File: config.mk
export PLATFORM = ihp-sg13g2
export DESIGN_NAME = uart_bus_loader
export DESIGN_NICKNAME = d
export VERILOG_FILES = /design/src/rtl/loader_pkg.sv /design/src/rtl/uart_rx.sv /design/src/rtl/uart_bus_loader.sv
export SDC_FILE = /design/constraint.sdc
export NUM_CORES = 1
export LEC_CHECK = 0
export BUFFER_PORTS_ARGS = -buffer_cell sg13g2_buf_2
export CELL_PAD_IN_SITES_DETAIL_PLACEMENT = 1
export CELL_PAD_IN_SITES_GLOBAL_PLACEMENT = 2
export CORE_MARGIN = 24
export CORE_UTILIZATION = 43
export CTS_BUF_LIST = sg13g2_buf_8
export CTS_CLUSTER_DIAMETER = 150
export DETAILED_ROUTE_END_ITERATION = 7
export PLACE_DENSITY_LB_ADDON = 0.1
export SYNTH_ARGS = -nofsm -noshare
export SYNTH_HDL_FRONTEND = slang
export SYNTH_HIERARCHICAL = 1
export SYNTH_SLANG_ARGS = --single-unit
File: constraint.sdc
create_clock -name clk -period 3.5 [get_ports clk]
set_clock_uncertainty 0.05 [all_clocks]
set_input_delay 0.35 -clock clk [delete_from_list [all_inputs] [get_ports clk]]
set_output_delay 0.35 -clock clk [all_outputs]
set_load 0.01 [all_outputs]
File: src/rtl/loader_pkg.sv
// Shared types and helpers for the UART-to-RAM boot loader.
package loader_pkg;

  typedef enum logic [1:0] {R_IDLE, R_START, R_DATA, R_STOP} rx_state_t;
  typedef enum logic [1:0] {S_IDLE, S_LOAD, S_WRITE, S_DONE} sess_state_t;

  // Clock cycles per UART bit, truncated.
  function automatic int unsigned baud_div(input int unsigned clkrate, input int unsigned baud);
    return clkrate / baud;
  endfunction

endpackage

File: src/rtl/uart_rx.sv
// 8N1 UART receiver with a 2-flop input synchroniser; emits one-cycle byte and frame-error strobes.
module uart_rx
  import loader_pkg::*;
#(
  parameter int unsigned DIV = 217
) (
  input  logic       clk,
  input  logic       rst,
  input  logic       rx,
  output logic [7:0] byte_data,
  output logic       byte_valid,
  output logic       frame_err,
  output logic       line_idle
);

  localparam int unsigned CW = $clog2(DIV) + 1;
  localparam logic [CW-1:0] FULL = CW'(DIV - 1);
  localparam logic [CW-1:0] HALF = CW'(DIV / 2 - 1);

  logic [1:0]    sync;
  logic          rx_q;
  rx_state_t     state;
  logic [CW-1:0] cnt;
  logic [2:0]    bit_idx;
  logic [7:0]    shift;
  logic          brk;

  always_ff @(posedge clk or posedge rst) begin
    if (rst) begin
      sync       <= 2'b11;
      rx_q       <= 1'b1;
      state      <= R_IDLE;
      cnt        <= '0;
      bit_idx    <= '0;
      shift      <= '0;
      brk        <= 1'b0;
      byte_data  <= '0;
      byte_valid <= 1'b0;
      frame_err  <= 1'b0;
      line_idle  <= 1'b1;
    end else begin
      sync       <= {sync[0], rx};
      rx_q       <= sync[1];
      byte_valid <= 1'b0;
      frame_err  <= 1'b0;
      case (state)
        R_IDLE: begin
          if (rx_q && !sync[1]) begin
            state     <= R_START;
            cnt       <= '0;
            line_idle <= 1'b0;
          end
        end
        R_START: begin
          if (cnt == HALF) begin
            cnt     <= '0;
            bit_idx <= '0;
            if (sync[1]) begin
              state     <= R_IDLE;
              line_idle <= 1'b1;
            end else begin
              state <= R_DATA;
            end
          end else begin
            cnt <= cnt + CW'(1);
          end
        end
        R_DATA: begin
          if (cnt == FULL) begin
            cnt     <= '0;
            shift   <= {sync[1], shift[7:1]};
            bit_idx <= bit_idx + 3'd1;
            if (bit_idx == 3'd7) state <= R_STOP;
          end else begin
            cnt <= cnt + CW'(1);
          end
        end
        R_STOP: begin
          // After a bad stop bit, hold here until the line returns high.
          if (brk) begin
            if (sync[1]) begin
              brk       <= 1'b0;
              state     <= R_IDLE;
              line_idle <= 1'b1;
            end
          end else if (cnt == FULL) begin
            cnt <= '0;
            if (sync[1]) begin
              byte_data  <= shift;
              byte_valid <= 1'b1;
              state      <= R_IDLE;
              line_idle  <= 1'b1;
            end else begin
              frame_err <= 1'b1;
              brk       <= 1'b1;
            end
          end else begin
            cnt <= cnt + CW'(1);
          end
        end
        default: state <= R_IDLE;
      endcase
    end
  end

endmodule

File: src/rtl/uart_bus_loader.sv
// Session control: packs received bytes into little-endian words and writes them to RAM while owning the bus.
module uart_bus_loader
  import loader_pkg::*;
#(
  parameter int unsigned WIDTH   = 32,
  parameter int unsigned CLKRATE = 25_000_000,
  parameter int unsigned BAUD    = 115_200,
  parameter int unsigned BASE    = 50_000,
  parameter int unsigned NWORDS  = 1024,
  parameter int unsigned GAPBITS = 40
) (
  input  logic             clk,
  input  logic             rst,
  input  logic             rx,
  input  logic             arm,
  output logic             bus_own,
  output logic             enw,
  output logic [WIDTH-1:0] address,
  output logic [WIDTH-1:0] wdata,
  output logic             done,
  output logic             frame_err,
  output logic [15:0]      word_count
);

  localparam int unsigned DIV = baud_div(CLKRATE, BAUD);
  localparam int unsigned GAP = GAPBITS * DIV;
  localparam int unsigned TW  = $clog2(GAP) + 1;

  logic [7:0]    rx_byte;
  logic          byte_valid;
  logic          rx_ferr;
  logic          line_idle;
  sess_state_t   state;
  logic [1:0]    lane;
  logic [23:0]   partial;
  logic [TW-1:0] gap_cnt;

  uart_rx #(.DIV(DIV)) u_rx (
    .clk       (clk),
    .rst       (rst),
    .rx        (rx),
    .byte_data (rx_byte),
    .byte_valid(byte_valid),
    .frame_err (rx_ferr),
    .line_idle (line_idle)
  );

  always_ff @(posedge clk or posedge rst) begin
    if (rst) begin
      state      <= S_IDLE;
      lane       <= '0;
      partial    <= '0;
      gap_cnt    <= '0;
      bus_own    <= 1'b0;
      enw        <= 1'b0;
      address    <= '0;
      wdata      <= '0;
      done       <= 1'b0;
      frame_err  <= 1'b0;
      word_count <= '0;
    end else begin
      enw <= 1'b0;
      if (rx_ferr) frame_err <= 1'b1;
      case (state)
        S_IDLE: begin
          if (arm) begin
            state      <= S_LOAD;
            done       <= 1'b0;
            frame_err  <= 1'b0;
            word_count <= '0;
            lane       <= '0;
            partial    <= '0;
            gap_cnt    <= '0;
            bus_own    <= 1'b1;
          end
        end
        S_LOAD: begin
          if (rx_ferr) begin
            lane    <= '0;
            partial <= '0;
            gap_cnt <= '0;
          end else if (byte_valid) begin
            gap_cnt <= '0;
            if (lane == 2'd3) begin
              enw     <= 1'b1;
              address <= WIDTH'(BASE) + WIDTH'(word_count);
              wdata   <= WIDTH'({rx_byte, partial});
              state   <= S_WRITE;
            end else begin
              partial[8*lane +: 8] <= rx_byte;
              lane                 <= lane + 2'd1;
            end
          end else if (lane != 2'd0 && line_idle) begin
            // A stalled partial word is dropped silently after the idle gap.
            if (gap_cnt == TW'(GAP - 1)) begin
              lane    <= '0;
              partial <= '0;
              gap_cnt <= '0;
            end else begin
              gap_cnt <= gap_cnt + TW'(1);
            end
          end else begin
            gap_cnt <= '0;
          end
        end
        S_WRITE: begin
          lane    <= '0;
          partial <= '0;
          if (word_count + 16'd1 >= 16'(NWORDS)) begin
            word_count <= 16'(NWORDS);
            state      <= S_DONE;
            done       <= 1'b1;
            bus_own    <= 1'b0;
          end else begin
            word_count <= word_count + 16'd1;
            state      <= S_LOAD;
          end
        end
        S_DONE: state <= S_IDLE;
        default: state <= S_IDLE;
      endcase
    end
  end

endmodule
# Yosys cells after proc, flatten, opt, wreduce, memory -nomap -nowiden
# Cells that the tools add are included.
[totals]
elab_cells = 157
out_inout_bits = 84
regBits = 164
[op_classes]
reduce_logical = 23
eq_ne = 25
n_addsub = 7
n_lt_le_gt_ge = 1
shift = 2
muxes = 75
bitwise_logic = 2
[op_table]
columns = ["operator", "n"]
rows = [
  ["24-bit 2-to-1 mux", 6],
  ["15-bit 2-to-1 mux", 5],
  ["24-bit one-hot mux with 3 select lines", 1],
  ["2-bit 2-to-1 mux", 19],
  ["9-bit 2-to-1 mux", 4],
  ["9-bit one-hot mux with 4 select lines", 1],
  ["5-bit negator with 34-bit output", 1],
  ["8-bit by 34-bit variable shift with 24-bit output (first input constant)", 1],
  ["8-bit by 34-bit indexed part select with 24-bit output", 1],
  ["16-bit 2-to-1 mux", 2],
  ["16-bit one-hot mux with 2 select lines", 1],
  ["15-bit one-hot mux with 2 select lines", 1],
  ["1-bit 2-to-1 mux", 25],
  ["24-bit bitwise mux", 1],
  ["16-bit by 16-bit adder with 17-bit output (first input constant)", 1],
  ["16-bit by 1-bit adder with 16-bit output (second input constant)", 1],
  ["16-bit by 11-bit >= comparator with 1-bit output (second input constant)", 1],
  ["2-bit one-hot mux with 4 select lines", 2],
  ["4-bit AND reduction", 4],
  ["15-bit by 1-bit adder with 15-bit output (second input constant)", 1],
  ["15-bit by 14-bit == test with 1-bit output (second input constant)", 1],
  ["2-bit == test (second input constant)", 5],
  ["2-bit by 1-bit inequality test with 1-bit output (second input constant)", 5],
  ["2-bit inequality test (second input constant)", 5],
  ["other kinds (24)", 40],
]

# Depth between registers and ports, before layout
# Gate-level depths: netlist (run 1).
[depth]
ltp_word = 7
depth_mapped = 7

# Modules after synthesis
# The synthesis (run 1) kept the hierarchy.
[modules_own_cells]
columns = ["mod", "n_inst", "seq_area_each_um2", "area_per_inst_um2", "cells_each"]
rows = [
  ["uart_bus_loader", 1, 5094.8, 8382.5, 465],
  ["uart_rx", 1, 1812.6, 3207.6, 165],
]

# Worst setup path after synthesis (run 1)
# OpenSTA, ideal clock, no wires.
[synth_timing]
path_kind = "register to register"
from = "register gap_cnt[0]"
to = "register gap_cnt[13]"
t_required_ns = 3.330
t_arrival_ns = 1.055
setup_ns = 0.120
path_slack_ns = 2.274
synth_period_minus_slack_ns = 1.226
stages_incl_launch_ff = 6
cell_sequence = "dfrbpq_1 > nand3_1 > nor4_2 > nand4_1 > xor2_1 > nor2_2"
[synth_between]
elab_chain_len = 6
elab_cells_between_ends = 7
[synth_rtl]
columns = ["item", "line_no", "text"]
rows = [
  ["start, declared", "uart_bus_loader.sv:36", "logic [TW-1:0] gap_cnt;"],
  ["start signal, assigned", "uart_bus_loader.sv:100", "gap_cnt <= gap_cnt + TW'(1);"],
  ["15-bit by 1-bit adder with 15-bit output or 15-bit by 14-bit == test with 1-bit output (tied branches)", "uart_bus_loader.sv:100, uart_bus_loader.sv:95", ""],
  ["15-bit 2-to-1 mux *", "uart_bus_loader.sv:95", "if (gap_cnt == TW'(GAP - 1)) begin"],
  ["15-bit 2-to-1 mux *", "uart_bus_loader.sv:93", "end else if (lane != 2'd0 && line_idle) begin"],
  ["15-bit 2-to-1 mux *", "uart_bus_loader.sv:82", "end else if (byte_valid) begin"],
  ["15-bit 2-to-1 mux *", "uart_bus_loader.sv:78", "if (rx_ferr) begin"],
  ["15-bit one-hot mux with 2 select lines *", "uart_bus_loader.sv:64", "case (state)"],
]
# Mark *: on every way between the ends. The rest lies on a longest branch, timed or not.
# A chain may end at the register's enable or synchronous reset.

==> out/qor.txt, run 1 <==
OUTCOME
------------------------------------------------------------------------------------------------------
Status                                                                                    complete, but fails checks
Failing checks                                                                            max-fanout violations

ROUTE
------------------------------------------------------------------------------------------------------
Number of remaining DRC errors                                                                       0
Mean number of vias per cell                                                                     6.135
DR pass1 iterations                                                                                  4
Routed wire length per instance                                                               29.07 um
Starting DRC count in detailed routing                                                             211
Total detailed-routing wirelength                                                             22560 um
Overall via count from detail_route                                                               4761
Number of nets with antenna violations after routing                                                 0

LAYOUT
------------------------------------------------------------------------------------------------------
Share of cells above drive strength 1                                                           17.01%
Syn-to-layout area delta                                                                        16.59%
Util after Layout                                                                               51.85%
Number of nets at the end of the flow                                                              769
Layout Cell Area excl Fill                                                                  13510 um^2
Antenna diodes                                                                                       0
Fill cell count                                                                                   1684

STA
------------------------------------------------------------------------------------------------------
Setup-failing EPs final                                                                              0
Period Utilization, post-route                                                                  49.21%
Tightest slew margin relative to the limit                                                      84.50%
Transition time at the pin with the least slew margin                                        0.3886 ns
Fin. Hold Viols                                                                                      0
Maximum operating frequency                                                                 0.5806 GHz
Setup repair after global routing missed its margin                                                 no
Fin Setup TNS                                                                                     0 ns
Max-slew violation count                                                                             0
Max-fanout violation count                                                                           1
Post-layout minimum cycle time                                                                1.722 ns

FLOORPLAN
------------------------------------------------------------------------------------------------------
Std-Cell Rows                                                                                       42
Tapcells                                                                                             0
Vertical extent of the die                                                                    212.2 um
Die width                                                                                     212.2 um
Initial core utilization                                                                        44.47%
Area of the die                                                                             45020 um^2
Standard cell core area                                                                     26060 um^2
Total I/O pin count                                                                                 88

GLOBAL ROUTE
------------------------------------------------------------------------------------------------------
Wire length of the first global-routing pass                                                  35580 um
Antenna violations before repair                                                                     0
Via count of the first global-routing pass                                                        5149
Congestion Overflow GR                                                                               0
GRT Resource Usage Total                                                                        6.747%
Largest net degree at the start of global routing                                                   17

PLACE
------------------------------------------------------------------------------------------------------
Final HPWL DP                                                                                 16920 um
Count of port buffers added during placement                                                        65
Routability cong.                                                                               0.5263
Dpl cell area                                                                               12290 um^2

WORST SETUP PATH
------------------------------------------------------------------------------------------------------
CP Launch Type                                                                                    flop
Endpoint of the lowest-slack register-to-register path                                        wdata[3]
Worst reg2reg startpoint                                                                      state[0]
Path type of the worst setup path                                                           reg -> reg
Critical-path maximum fanout                                                                         8
Worst path required time                                                                       3.61 ns
WP data arrival                                                                                1.84 ns
Endpoint type of the worst setup path                                                             flop
Setup slack on the worst flop-to-flop path                                                     1.78 ns
Cell depth of the worst flop-to-flop path                                                            7

WORST HOLD PATH
------------------------------------------------------------------------------------------------------
Critical hold path startpoint                                                                       rx
Destination of the worst hold path                                                        u_rx/sync[0]
Worst min path class                                                                         in -> reg
Number of cells on the worst hold path                                                               2

PWR
------------------------------------------------------------------------------------------------------
Worst IR drop on VDD                                                                          4.343 mV
Power Total                                                                                   3.913 mW
Power density relative to cell area                                                       289.6 nW/um^2
Leakage Power                                                                                 791.9 nW

CLOCK NETWORK
------------------------------------------------------------------------------------------------------
Max Buffers Root-to-Sink                                                                             3
CTS root buf                                                                              sg13g2_buf_8
CTS tree                                                                                          done
Count of instances resized after the clock tree is built                                             0
Later-pin clock latency in the skew report                                                     0.30 ns
Clock transition at the register clock pins on the worst setup and hold paths after CTS        0.03 ns
Number of buffers inserted to repair setup after CTS                                                 0
CTS sink count                                                                                     141
Number of buffers inserted by hold repair at cts                                                     0
# H-tree levels                                                                                      5
Number of buffers added by the clock tree synthesis step                                            49

JOB
------------------------------------------------------------------------------------------------------
Maximum Capacitance Violations                                                                       0

LOGIC SYNTHESIS
------------------------------------------------------------------------------------------------------
Number of unique standard cell types used by synthesis                                              38
Yosys warnings                                                                                       4
Total of flip-flops plus latches after synthesis                                                   141
Synthesized area per cell                                                                   18.40 um^2
Dominant register cell in the synthesized netlist                                         sg13g2_dfrbpq_1
Netlist area before placement                                                               11590 um^2
Sequential share of the synthesized area                                                        59.60%
Gate count of the mapped netlist                                                                   630

## sequential cells by signal, indices dropped and copies added (netlist names)
register,count
wdata,32
partial,24
gap_cnt,15
address,14
word_count,11
u_rx/cnt,9
u_rx/byte_data,8
u_rx/shift,8
u_rx/bit_idx,3
lane,2
state,2
u_rx/state,2
u_rx/sync,2
bus_own,1
done,1
enw,1
frame_err,1
u_rx/brk,1
u_rx/byte_valid,1
u_rx/frame_err,1
u_rx/line_idle,1
u_rx/rx_q,1
## placed cells by master, fill, tap and decap left out, types with 17 or more instances in the layout
cell type        count
sg13g2_buf_1        40
sg13g2_buf_2        65
sg13g2_buf_8        49
sg13g2_dfrbpq_1    141
sg13g2_inv_1        57
sg13g2_mux2_1       30
sg13g2_nand2_1      82
sg13g2_nand3_1      20
sg13g2_nor2_1       36
sg13g2_o21ai_1      81
sg13g2_tielo        22
sg13g2_xor2_1       17
## Yosys cell counts, types with 2 or more instances
master           instances  area (um^2)
sg13g2_dfrbpq_1        141         6907
sg13g2_inv_1            44        239.5
sg13g2_xnor2_1           7        101.6
sg13g2_buf_1            34        246.8
sg13g2_nand3_1          20        181.4
sg13g2_o21ai_1          81        734.8
sg13g2_nor2_2            3        32.66
sg13g2_or2_1             7        63.50
sg13g2_buf_2             5        45.36
sg13g2_a22oi_1           6        65.09
sg13g2_a21oi_1          14        127.0
sg13g2_nand3b_1          4        50.80
sg13g2_a21oi_2           2        29.03
sg13g2_xor2_1           17        246.8
sg13g2_nor3_1           13        117.9
sg13g2_nand2b_1          9        81.65
sg13g2_nor4_2            3        65.32
sg13g2_and4_1            2        29.03
sg13g2_nor2b_1          14        127.0
sg13g2_nand2b_2          2        29.03
sg13g2_nand2_1          82        595.1
sg13g2_or4_1             3        43.55
sg13g2_or3_1             3        38.10
sg13g2_nor3_2            4        65.32
sg13g2_nor4_1            3        32.66
sg13g2_and3_1            5        63.50
sg13g2_a21o_1            2        25.40
sg13g2_mux2_1           30        544.3
sg13g2_nor2_1           36        261.3
sg13g2_and2_1            9        81.65
sg13g2_nand4_1           7        76.20
sg13g2_buf_4             3        43.55
sg13g2_a221oi_1         10        145.2
## final cells by class
class | instances | area [um^2] | area share, %
clock buffers | 49 | 1156 | 8.553
clock inverters | 13 | 70.76 | 0.5236
inverters | 45 | 246.8 | 1.826
multi-input cells | 401 | 4093 | 30.29
flip-flops and latches | 141 | 6907 | 51.11
tie cells | 22 | 159.7 | 1.182
repair buffers | 105 | 880.0 | 6.512
## power by group
group,internal (mW),switching (mW)
Combinational,0.0507,0.0849
Sequential,2.18,0.0318
Clock,1.03,0.533
Total,3.26,0.650
## stage by stage
step / hold WS (ns) / worst slack (ns) / instances
after floorplan: 0.1336 / 1.104 / 651
after global placement: 0.1362 / 1.868 / 714
after detailed placement: 0.1359 / 1.801 / 714
after CTS: 0.08889 / 1.783 / 776
after global routing: 0.07635 / 1.628 / 776
final: 0.1079 / 1.778 / 776
## worst max-delay path, cell delays in order, from the launching register on
cell,delay (ns)
sg13g2_dfrbpq_1,0.23
sg13g2_nor2b_1,0.18
sg13g2_nand2_1,0.24
sg13g2_or2_1,0.24
sg13g2_buf_1,0.19
sg13g2_buf_1,0.18
sg13g2_buf_1,0.16
sg13g2_o21ai_1,0.11
## worst max path at each step
stage / slack (ns) / end / startpoint / cells past startpoint
finish: 1.78 / wdata[3] / state[0] / 7
global route: 1.63 / wdata[5] / state[0] / 8
CTS: 1.78 / wdata[3] / state[0] / 7
detailed placement: 1.80 / wdata[3] / state[0] / 7
global placement: 1.87 / wdata[5] / state[0] / 8
floorplan: 1.10 / address[0] / rst / 1
## layer usage
| layer | GRT usage [%] | part of all wire [%] | wire length [um] | up-vias |
|---|---|---|---|---|
| Metal1 | - | - | - | 2500 |
| Metal2 | 17.51 | 58 | 13080 | 2219 |
| Metal3 | 10.26 | 42 | 9365 | 34 |
| Metal4 | 0 | 0.44 | 99 | 8 |
| Metal5 | 0 | 0.049 | 11 | - |
## cells by family (layout without fill, tap and decap cells)
family          Yosys count  count (layout)  share of synthesized area [%]
other cells               1              22                        0.06262
compound gates          115             115                          9.720
xor+xnor                 24              24                          3.006
buf+inv                  87             212                          5.025
simple gates            232             232                          17.89
mux                      30              30                          4.696
flops                   141             141                          59.60
(Power assumes the default switching activity.)
==> run 2, diff against run 1 <==
- CORE_UTILIZATION: 43 -> 36
- clock period: 3.5 -> 1.54 ns (I/O delays scaled with it)
==> out/qor.txt, run 2 (same netlist as run 1, synthesis figures left out) <==
GLOBAL ROUTE
------------------------------------------------------------------------------------------------------
Wire length of the first global-routing pass                                                  35490 um   -0.24%
Metal2 track demand over resource                                                               14.41%   -3.1 points
Global routing usage on Metal3                                                                  9.718%   -0.54 points
Global routing's busiest layer                                                                  Metal2
Antenna violations before repair                                                                     0   unchanged
Metal4 usage in global routing                                                                      0%   unchanged
Largest net degree at the start of global routing                                                   17   unchanged
Via count of the first global-routing pass                                                        5233   +1.6%
GRT Resource Usage Total                                                                        5.912%   -0.83 points
Congestion Overflow GR                                                                               0   unchanged

WORST SETUP PATH
------------------------------------------------------------------------------------------------------
End of the critical path                                                                   partial[15]
CP Launch Type                                                                                    flop
Cell depth of the worst flop-to-flop path                                                            5   -2
WP data arrival                                                                                1.50 ns   -0.34 ns
Path type of the worst setup path                                                           reg -> reg
Worst path max stage delay                                                                     0.31 ns   +0.07 ns
Worst path required time                                                                       1.66 ns   -1.95 ns
Buffers plus inverters on the worst setup path                                                       0   -3
Slowest-stage cell, CP                                                                    sg13g2_nor3_2
Crit path depth                                                                                      5   -2
Setup slack on the worst flop-to-flop path                                                     0.15 ns   -1.63 ns
Critical-path maximum fanout                                                                         8   unchanged
Worst reg2reg startpoint                                                                   gap_cnt[12]
Endpoint of the lowest-slack register-to-register path                                     partial[15]
Timing startpoint of the critical path                                                     gap_cnt[12]
Crit path cell chain                                                                      or4_1, nor4_2, a21oi_2, nor3_2, o21ai_1
Crit path max-delay family                                                                simple AND/OR/NAND/NOR gates
Endpoint type of the worst setup path                                                             flop

STA
------------------------------------------------------------------------------------------------------
Tightest slew margin relative to the limit                                                      84.12%   -0.38 points
Max-slew violation count                                                                             0   unchanged
Post-layout minimum cycle time                                                                1.390 ns   -0.3328 ns
Setup-failing EPs final                                                                              0   unchanged
Max-fanout violation count                                                                           1   unchanged
Final worst setup slack                                                                      0.1505 ns   -1.627 ns
Fin. Hold Viols                                                                                      0   unchanged
Fin Setup TNS                                                                                     0 ns   unchanged
Transition time at the pin with the least slew margin                                        0.3982 ns   +0.009522 ns
Setup repair after global routing missed its margin                                                 no
Period Utilization, post-route                                                                  90.23%   +41 points
Maximum operating frequency                                                                 0.7197 GHz   +24%

LAYOUT
------------------------------------------------------------------------------------------------------
Largest register FFs                                                                                32   unchanged
Largest registers                                                                         wdata x32, partial x24, gap_cnt x15
Reg with most FFs                                                                                wdata
Number of nets at the end of the flow                                                              788   +2.5%
Share of cells above drive strength 1                                                           17.48%   +0.47 points
Syn-to-layout area delta                                                                        17.97%
Antenna diodes                                                                                       0   unchanged
Commonest non-fill, non-tap cells in the layout                                           141 x sg13g2_dfrbpq_1, 82 x sg13g2_nand2_1, 81 x sg13g2_o21ai_1, 71 x sg13g2_buf_2, 56 x sg13g2_inv_1
Util after Layout                                                                               43.92%   -7.9 points
Commonest non-fill, non-tap cell in the layout                                            sg13g2_dfrbpq_1

FLOORPLAN
------------------------------------------------------------------------------------------------------
Initial core utilization                                                                        37.23%   -7.2 points
Area of the die                                                                             51720 um^2   +15%
Die width                                                                                     227.4 um   +7.2%
Std-Cell Rows                                                                                       46   +9.5%
Total I/O pin count                                                                                 88   unchanged
Tapcells                                                                                             0   unchanged
Standard cell core area                                                                     31130 um^2   +19%
Vertical extent of the die                                                                    227.4 um   +7.2%

PLACE
------------------------------------------------------------------------------------------------------
Final HPWL DP                                                                                 17050 um   +0.80%
Dpl ws                                                                                       0.1442 ns   -1.656 ns
Routability cong.                                                                               0.5235   -0.53%
Count of port buffers added during placement                                                        65   unchanged

CLOCK NETWORK
------------------------------------------------------------------------------------------------------
Number of buffers inserted to repair setup after CTS                                                 0   unchanged
CTS tree                                                                                          done
Count of instances resized after the clock tree is built                                             0   unchanged
CTS sink count                                                                                     141   unchanged
Later-pin clock latency in the skew report                                                     0.30 ns   about the same
Clock transition at the register clock pins on the worst setup and hold paths after CTS        0.03 ns   about the same
# H-tree levels                                                                                      5   unchanged
Number of buffers added by the clock tree synthesis step                                            49   unchanged
CTS root buf                                                                              sg13g2_buf_8
Max Buffers Root-to-Sink                                                                             3   unchanged

ROUTE
------------------------------------------------------------------------------------------------------
Metal3 wire len                                                                               10580 um   +13%
DR pass1 iterations                                                                                  4   unchanged
Routed wire length per instance                                                               28.71 um   -1.2%
Number of remaining DRC errors                                                                       0   unchanged
Mean number of vias per cell                                                                     6.060   -1.2%
Total detailed-routing wirelength                                                             22830 um   +1.2%
Starting DRC count in detailed routing                                                             129   -39%
Overall via count from detail_route                                                               4818   +1.2%
Metal4 wire length                                                                              198 um   +100%
Number of nets with antenna violations after routing                                                 0   unchanged
Wire length on Metal2                                                                         12050 um   -7.9%

WORST HOLD PATH
------------------------------------------------------------------------------------------------------
Worst min path class                                                                        reg -> reg

PWR
------------------------------------------------------------------------------------------------------
Worst IR drop on VDD                                                                          8.486 mV   +95%
Leakage Power                                                                                  1101 nW   +39%
Power density relative to cell area                                                       647.7 nW/um^2   +120%

JOB
------------------------------------------------------------------------------------------------------
Maximum Capacitance Violations                                                                       0   unchanged

OUTCOME
------------------------------------------------------------------------------------------------------
Status                                                                                    complete, but fails checks
Failing checks                                                                            max-fanout violations

[run 2: cell types whose count changed in the layout (fill, tap and decap cells not counted), sizes merged]
cell,previous run,this run
dlygate4sd3,0,1
buf,154,172
[run 2: per-stage QoR]
step / hold slack [ns] / area (um^2) / cells / power [mW]
final: 0.1424 / 13670 / 795 / 8.857
after global routing: 0.1288 / 13670 / 795 / 9.150
after detailed placement: 0.1372 / 12430 / 732 / 5.360
after floorplan: 0.1336 / 11740 / 651 / 5.274
after CTS: 0.1257 / 13670 / 795 / 8.928
after global placement: 0.1375 / 12430 / 732 / 5.354
[run 2: worst min-delay path by stage]
stage / startpoint / to / cells past startpoint
final: u_rx/sync[0] / u_rx/sync[1] / 0
after global routing: arm / frame_err / 3
after CTS: arm / frame_err / 3
after detailed placement: u_rx/sync[0] / u_rx/sync[1] / 0
after global placement: u_rx/sync[0] / u_rx/sync[1] / 0
after floorplan: u_rx/sync[0] / u_rx/sync[1] / 0
[run 2: power breakdown]
| part | internal (mW) | switching (mW) |
|---|---|---|
| sequential | 4.95 | 0.0641 |
| clock | 2.35 | 1.18 |
| combinational | 0.122 | 0.190 |
[run 2: routing by layer]
metal	vias to the layer above	part of all wire (%)
Metal5	-	0.018
Metal4	2	0.87
Metal3	38	46
Metal2	2254	53
Metal1	2524	-
[run 2: cell type report]
class | instances | area (um^2)
fill | 2093 | 17460
tie | 22 | 159.7
sequential | 141 | 6907
timing repair buffer | 124 | 1038
clock buffer | 49 | 1156
inverter | 45 | 248.6
multi-input combinational | 401 | 4093
clock inverter | 13 | 70.76
[run 2: what timing repair did]
item	in CTS	in global routing
endpoints found under the hold margin	1	0
setup endpoints to repair	0	0
hold buffers	1	0
==> run 3, diff against run 2 <==
- CORE_UTILIZATION: 36 -> 37
- CTS_CLUSTER_SIZE: default -> 4
- HOLD_SLACK_MARGIN: default -> 0.15
- SYNTH_HIERARCHICAL: 1 -> default
==> out/qor.txt, run 3 <==
OUTCOME
------------------------------------------------------------------------------------------------------
Status                                                                                    complete, but fails checks
Failing checks                                                                            max-fanout violations

CLOCK NETWORK
------------------------------------------------------------------------------------------------------
Max Buffers Root-to-Sink                                                                             3   unchanged
CTS root buf                                                                              sg13g2_buf_8
CTS tree                                                                                          done
Clock transition at the register clock pins on the worst setup and hold paths after CTS        0.02 ns   about the same
Later-pin clock latency in the skew report                                                     0.30 ns   about the same
Number of buffers added by the clock tree synthesis step                                            49   unchanged
# H-tree levels                                                                                      5   unchanged
CTS sink count                                                                                     140   -0.71%

WORST SETUP PATH
------------------------------------------------------------------------------------------------------
Path type of the worst setup path                                                           reg -> reg
Critical-path maximum fanout                                                                         8   unchanged
Crit path cell chain                                                                      or4_2, nor4_2, a21o_1, nand3_1, buf_1, a21o_1
CP Launch Type                                                                                    flop
Crit path max-delay family                                                                simple AND/OR/NAND/NOR gates
WP data arrival                                                                                1.53 ns   +0.03 ns
Setup slack on the worst flop-to-flop path                                                     0.14 ns   about the same
Cell seen most often among critical-path stages                                           sg13g2_a21o_1
Slowest-stage cell, CP                                                                    sg13g2_or4_2
Buffers plus inverters on the worst setup path                                                       1   +1
Worst path max stage delay                                                                     0.26 ns   -0.05 ns
Endpoint type of the worst setup path                                                             flop
Worst path required time                                                                       1.67 ns   about the same

GLOBAL ROUTE
------------------------------------------------------------------------------------------------------
Antenna violations before repair                                                                     0   unchanged
GRT Resource Usage Total                                                                        5.859%   -0.053 points
Congestion Overflow GR                                                                               0   unchanged
Wire length of the first global-routing pass                                                  34600 um   -2.5%
Largest net degree at the start of global routing                                                   17   unchanged
Via count of the first global-routing pass                                                        5007   -4.3%

ROUTE
------------------------------------------------------------------------------------------------------
Wire length on Metal2                                                                         12310 um   +2.2%
Starting DRC count in detailed routing                                                             170   +32%
Number of remaining DRC errors                                                                       0   unchanged
Mean number of vias per cell                                                                     6.079   +0.31%
Overall via count from detail_route                                                               4547   -5.6%
Routed wire length per instance                                                               29.25 um   +1.9%
Number of nets with antenna violations after routing                                                 0   unchanged
Metal3 wire len                                                                                9412 um   -11%
Metal4 wire length                                                                              156 um   -21%
Total detailed-routing wirelength                                                             21880 um   -4.1%
Highest metal layer used by the detailed router                                                 Metal4
DR pass1 iterations                                                                                  4   unchanged

STA
------------------------------------------------------------------------------------------------------
Fin. Hold Viols                                                                                      0   unchanged
Post-layout minimum cycle time                                                                1.398 ns   +0.008668 ns
Setup-failing EPs final                                                                              0   unchanged
Transition time at the pin with the least slew margin                                        0.3748 ns   -0.02341 ns
Max-slew violation count                                                                             0   unchanged
Final worst hold slack                                                                       0.1975 ns   +0.05508 ns
Max-fanout violation count                                                                           1   unchanged
Maximum operating frequency                                                                 0.7152 GHz   -0.62%
Tightest slew margin relative to the limit                                                      85.05%   +0.93 points
Period Utilization, post-route                                                                  90.79%   +0.56 points
Setup repair after global routing missed its margin                                                 no
Fin Setup TNS                                                                                     0 ns   unchanged

LOGIC SYNTHESIS
------------------------------------------------------------------------------------------------------
Compound-cell area share of the yosys netlist                                                   8.193%   -1.5 points
Post-synthesis simple-gate area fraction                                                        15.97%   -1.9 points
Commonest cells in the netlist                                                            140 x sg13g2_dfrbpq_1, 62 x sg13g2_nor2_1, 52 x sg13g2_mux2_1
Largest cells by area after synthesis                                                     sg13g2_dfrbpq_1 59%, sg13g2_mux2_1 8.1%, sg13g2_nor2_1 3.9%
Sequential share of the synthesized area                                                        59.12%   -0.48 points
Biggest area consumer among synthesized cells                                             sg13g2_dfrbpq_1
Gate count of the mapped netlist                                                                   596   -5.4%
Dominant combinational cell family by area after synthesis                                simple AND/OR/NAND/NOR gates
Yosys warnings                                                                                       1   -3
Synth top area share                                                                            59.12%   -0.48 points
Number of unique standard cell types used by synthesis                                              35   -7.9%
Fraction of synthesized cell area in xor and xnor cells                                         3.128%   +0.12 points
Synthesized area per cell                                                                   19.47 um^2   +5.8%
Netlist area before placement                                                               11600 um^2   about the same
Post-synthesis mux area share                                                                   8.133%   +3.4 points
Most frequent cell after synthesis                                                        sg13g2_dfrbpq_1
Dominant register cell in the synthesized netlist                                         sg13g2_dfrbpq_1
Total of flip-flops plus latches after synthesis                                                   140   -0.71%

PWR
------------------------------------------------------------------------------------------------------
Power density relative to cell area                                                       652.6 nW/um^2   +0.75%
Power Total                                                                                   8.839 mW   -0.20%
Power spent charging and discharging nets                                                     1.401 mW   -2.3%
Sw Ratio                                                                                        15.85%   -0.34 points
Total internal power                                                                          7.437 mW   +0.20%
Worst IR drop on VDD                                                                          13.53 mV   +59%
Sequential cell fraction of total power                                                          57.4%   +0.8 points
Leakage Power                                                                                  1089 nW   -1.0%
Power share of the combinational group                                                            2.7%   -0.8 points
Share of power burned in the clock network                                                       39.9%   about the same

LAYOUT
------------------------------------------------------------------------------------------------------
Syn-to-layout area delta                                                                        16.75%
Reg with most FFs                                                                                wdata
Number of nets at the end of the flow                                                              742   -5.8%
Largest register FFs                                                                                32   unchanged
Largest registers                                                                         wdata x32, partial x24, gap_cnt x15
Antenna diodes                                                                                       0   unchanged
Commonest non-fill, non-tap cell in the layout                                            sg13g2_dfrbpq_1
Fill cell count                                                                                   2029   -3.1%
Commonest non-fill, non-tap cells in the layout                                           140 x sg13g2_dfrbpq_1, 72 x sg13g2_buf_2, 62 x sg13g2_nor2_1, 52 x sg13g2_mux2_1, 51 x sg13g2_nand2_1
Util after Layout                                                                               44.10%   +0.18 points
Share of cells above drive strength 1                                                           17.78%   +0.30 points

FLOORPLAN
------------------------------------------------------------------------------------------------------
Area of the die                                                                             50660 um^2   -2.1%
Standard cell core area                                                                     30710 um^2   -1.3%
Tapcells                                                                                             0   unchanged
Initial core utilization                                                                        37.77%   +0.54 points
Total I/O pin count                                                                                 88   unchanged
Die width                                                                                     225.1 um   -1.0%
Std-Cell Rows                                                                                       46   unchanged
Vertical extent of the die                                                                    225.1 um   -1.0%

JOB
------------------------------------------------------------------------------------------------------
Maximum Capacitance Violations                                                                       0   unchanged

PLACE
------------------------------------------------------------------------------------------------------
Final HPWL DP                                                                                 16650 um   -2.3%
Routability cong.                                                                               0.5136   -1.9%
Count of port buffers added during placement                                                        64   -1.5%

WORST HOLD PATH
------------------------------------------------------------------------------------------------------
Worst min path class                                                                       in -> async

## run 3: what timing repair did
item	in CTS	in global routing
setup buffers	0	0
hold buffers	3	0
endpoints found under the hold margin	5	0
gates resized for setup	0	1
endpoints found under the setup margin	0	24
## run 3: layout make-up
type	count	area (um^2)	area share (%)
Clock inverter	12	65.32	0.4823
Timing Repair Buffer	121	1036	7.649
Multi-Input combinational cell	378	4121	30.42
Clock buffer	49	1156	8.533
Sequential cell	140	6858	50.64
Inverter	25	141.5	1.045
Tie cell	23	166.9	1.232
## run 3: worst min-delay path, delay by kind of cell
kind     cells  cell delay (ns)
buf+inv      3             0.26
## run 3: final timing paths
check | start | endpoint | cells past startpoint
setup reg to reg | gap_cnt[3] | partial[9] | 6
min in group clk | u_rx.sync[1] | u_rx.rx_q | 0
hold reg to reg | u_rx.sync[1] | u_rx.rx_q | 0
setup / recovery | gap_cnt[3] | partial[9] | 6
hold / removal | rst | state[0] | 3
max in group asynchronous | rst | u_rx.shift[7] | 4
## run 3: per-layer routing
metal	GRT usage [%]	vias up
Metal1	-	2401
Metal2	14.78	2115
Metal3	9.231	31
Metal4	0.008600	0
Metal5	0	-
## run 3: logic make-up after synthesis
logic type	count (synthesis)
DFF	140
xor gates and xnor gates	25
AOI/OAI and AO/OA	89
and+or+nand+nor	212
buffers and inverters	77
other	1
muxes	52
## run 3: through the flow
| stage | std cells | setup WS (ns) | instance area, um^2 |
|---|---|---|---|
| 3_3_place_gp | 684 | 0.05547 | 12260 |
| 4_1_cts | 748 | 0.008327 | 13530 |
| 5_1_grt | 748 | 0.01904 | 13540 |
| 2_1_floorplan | 618 | 0.2443 | 11770 |
| 3_5_place_dp | 684 | 0.01087 | 12260 |
| 6_report | 748 | 0.1418 | 13540 |
## run 3: power groups by stage
stage               Clock [mW]  Sequential [mW]  Combinational, mW
floorplan                    0             5.07              0.216
global placement             0             5.11              0.232
detailed placement           0             5.11              0.239
CTS                       3.58             5.07              0.242
global route              3.76             5.08              0.273
finish                    3.53             5.07              0.243
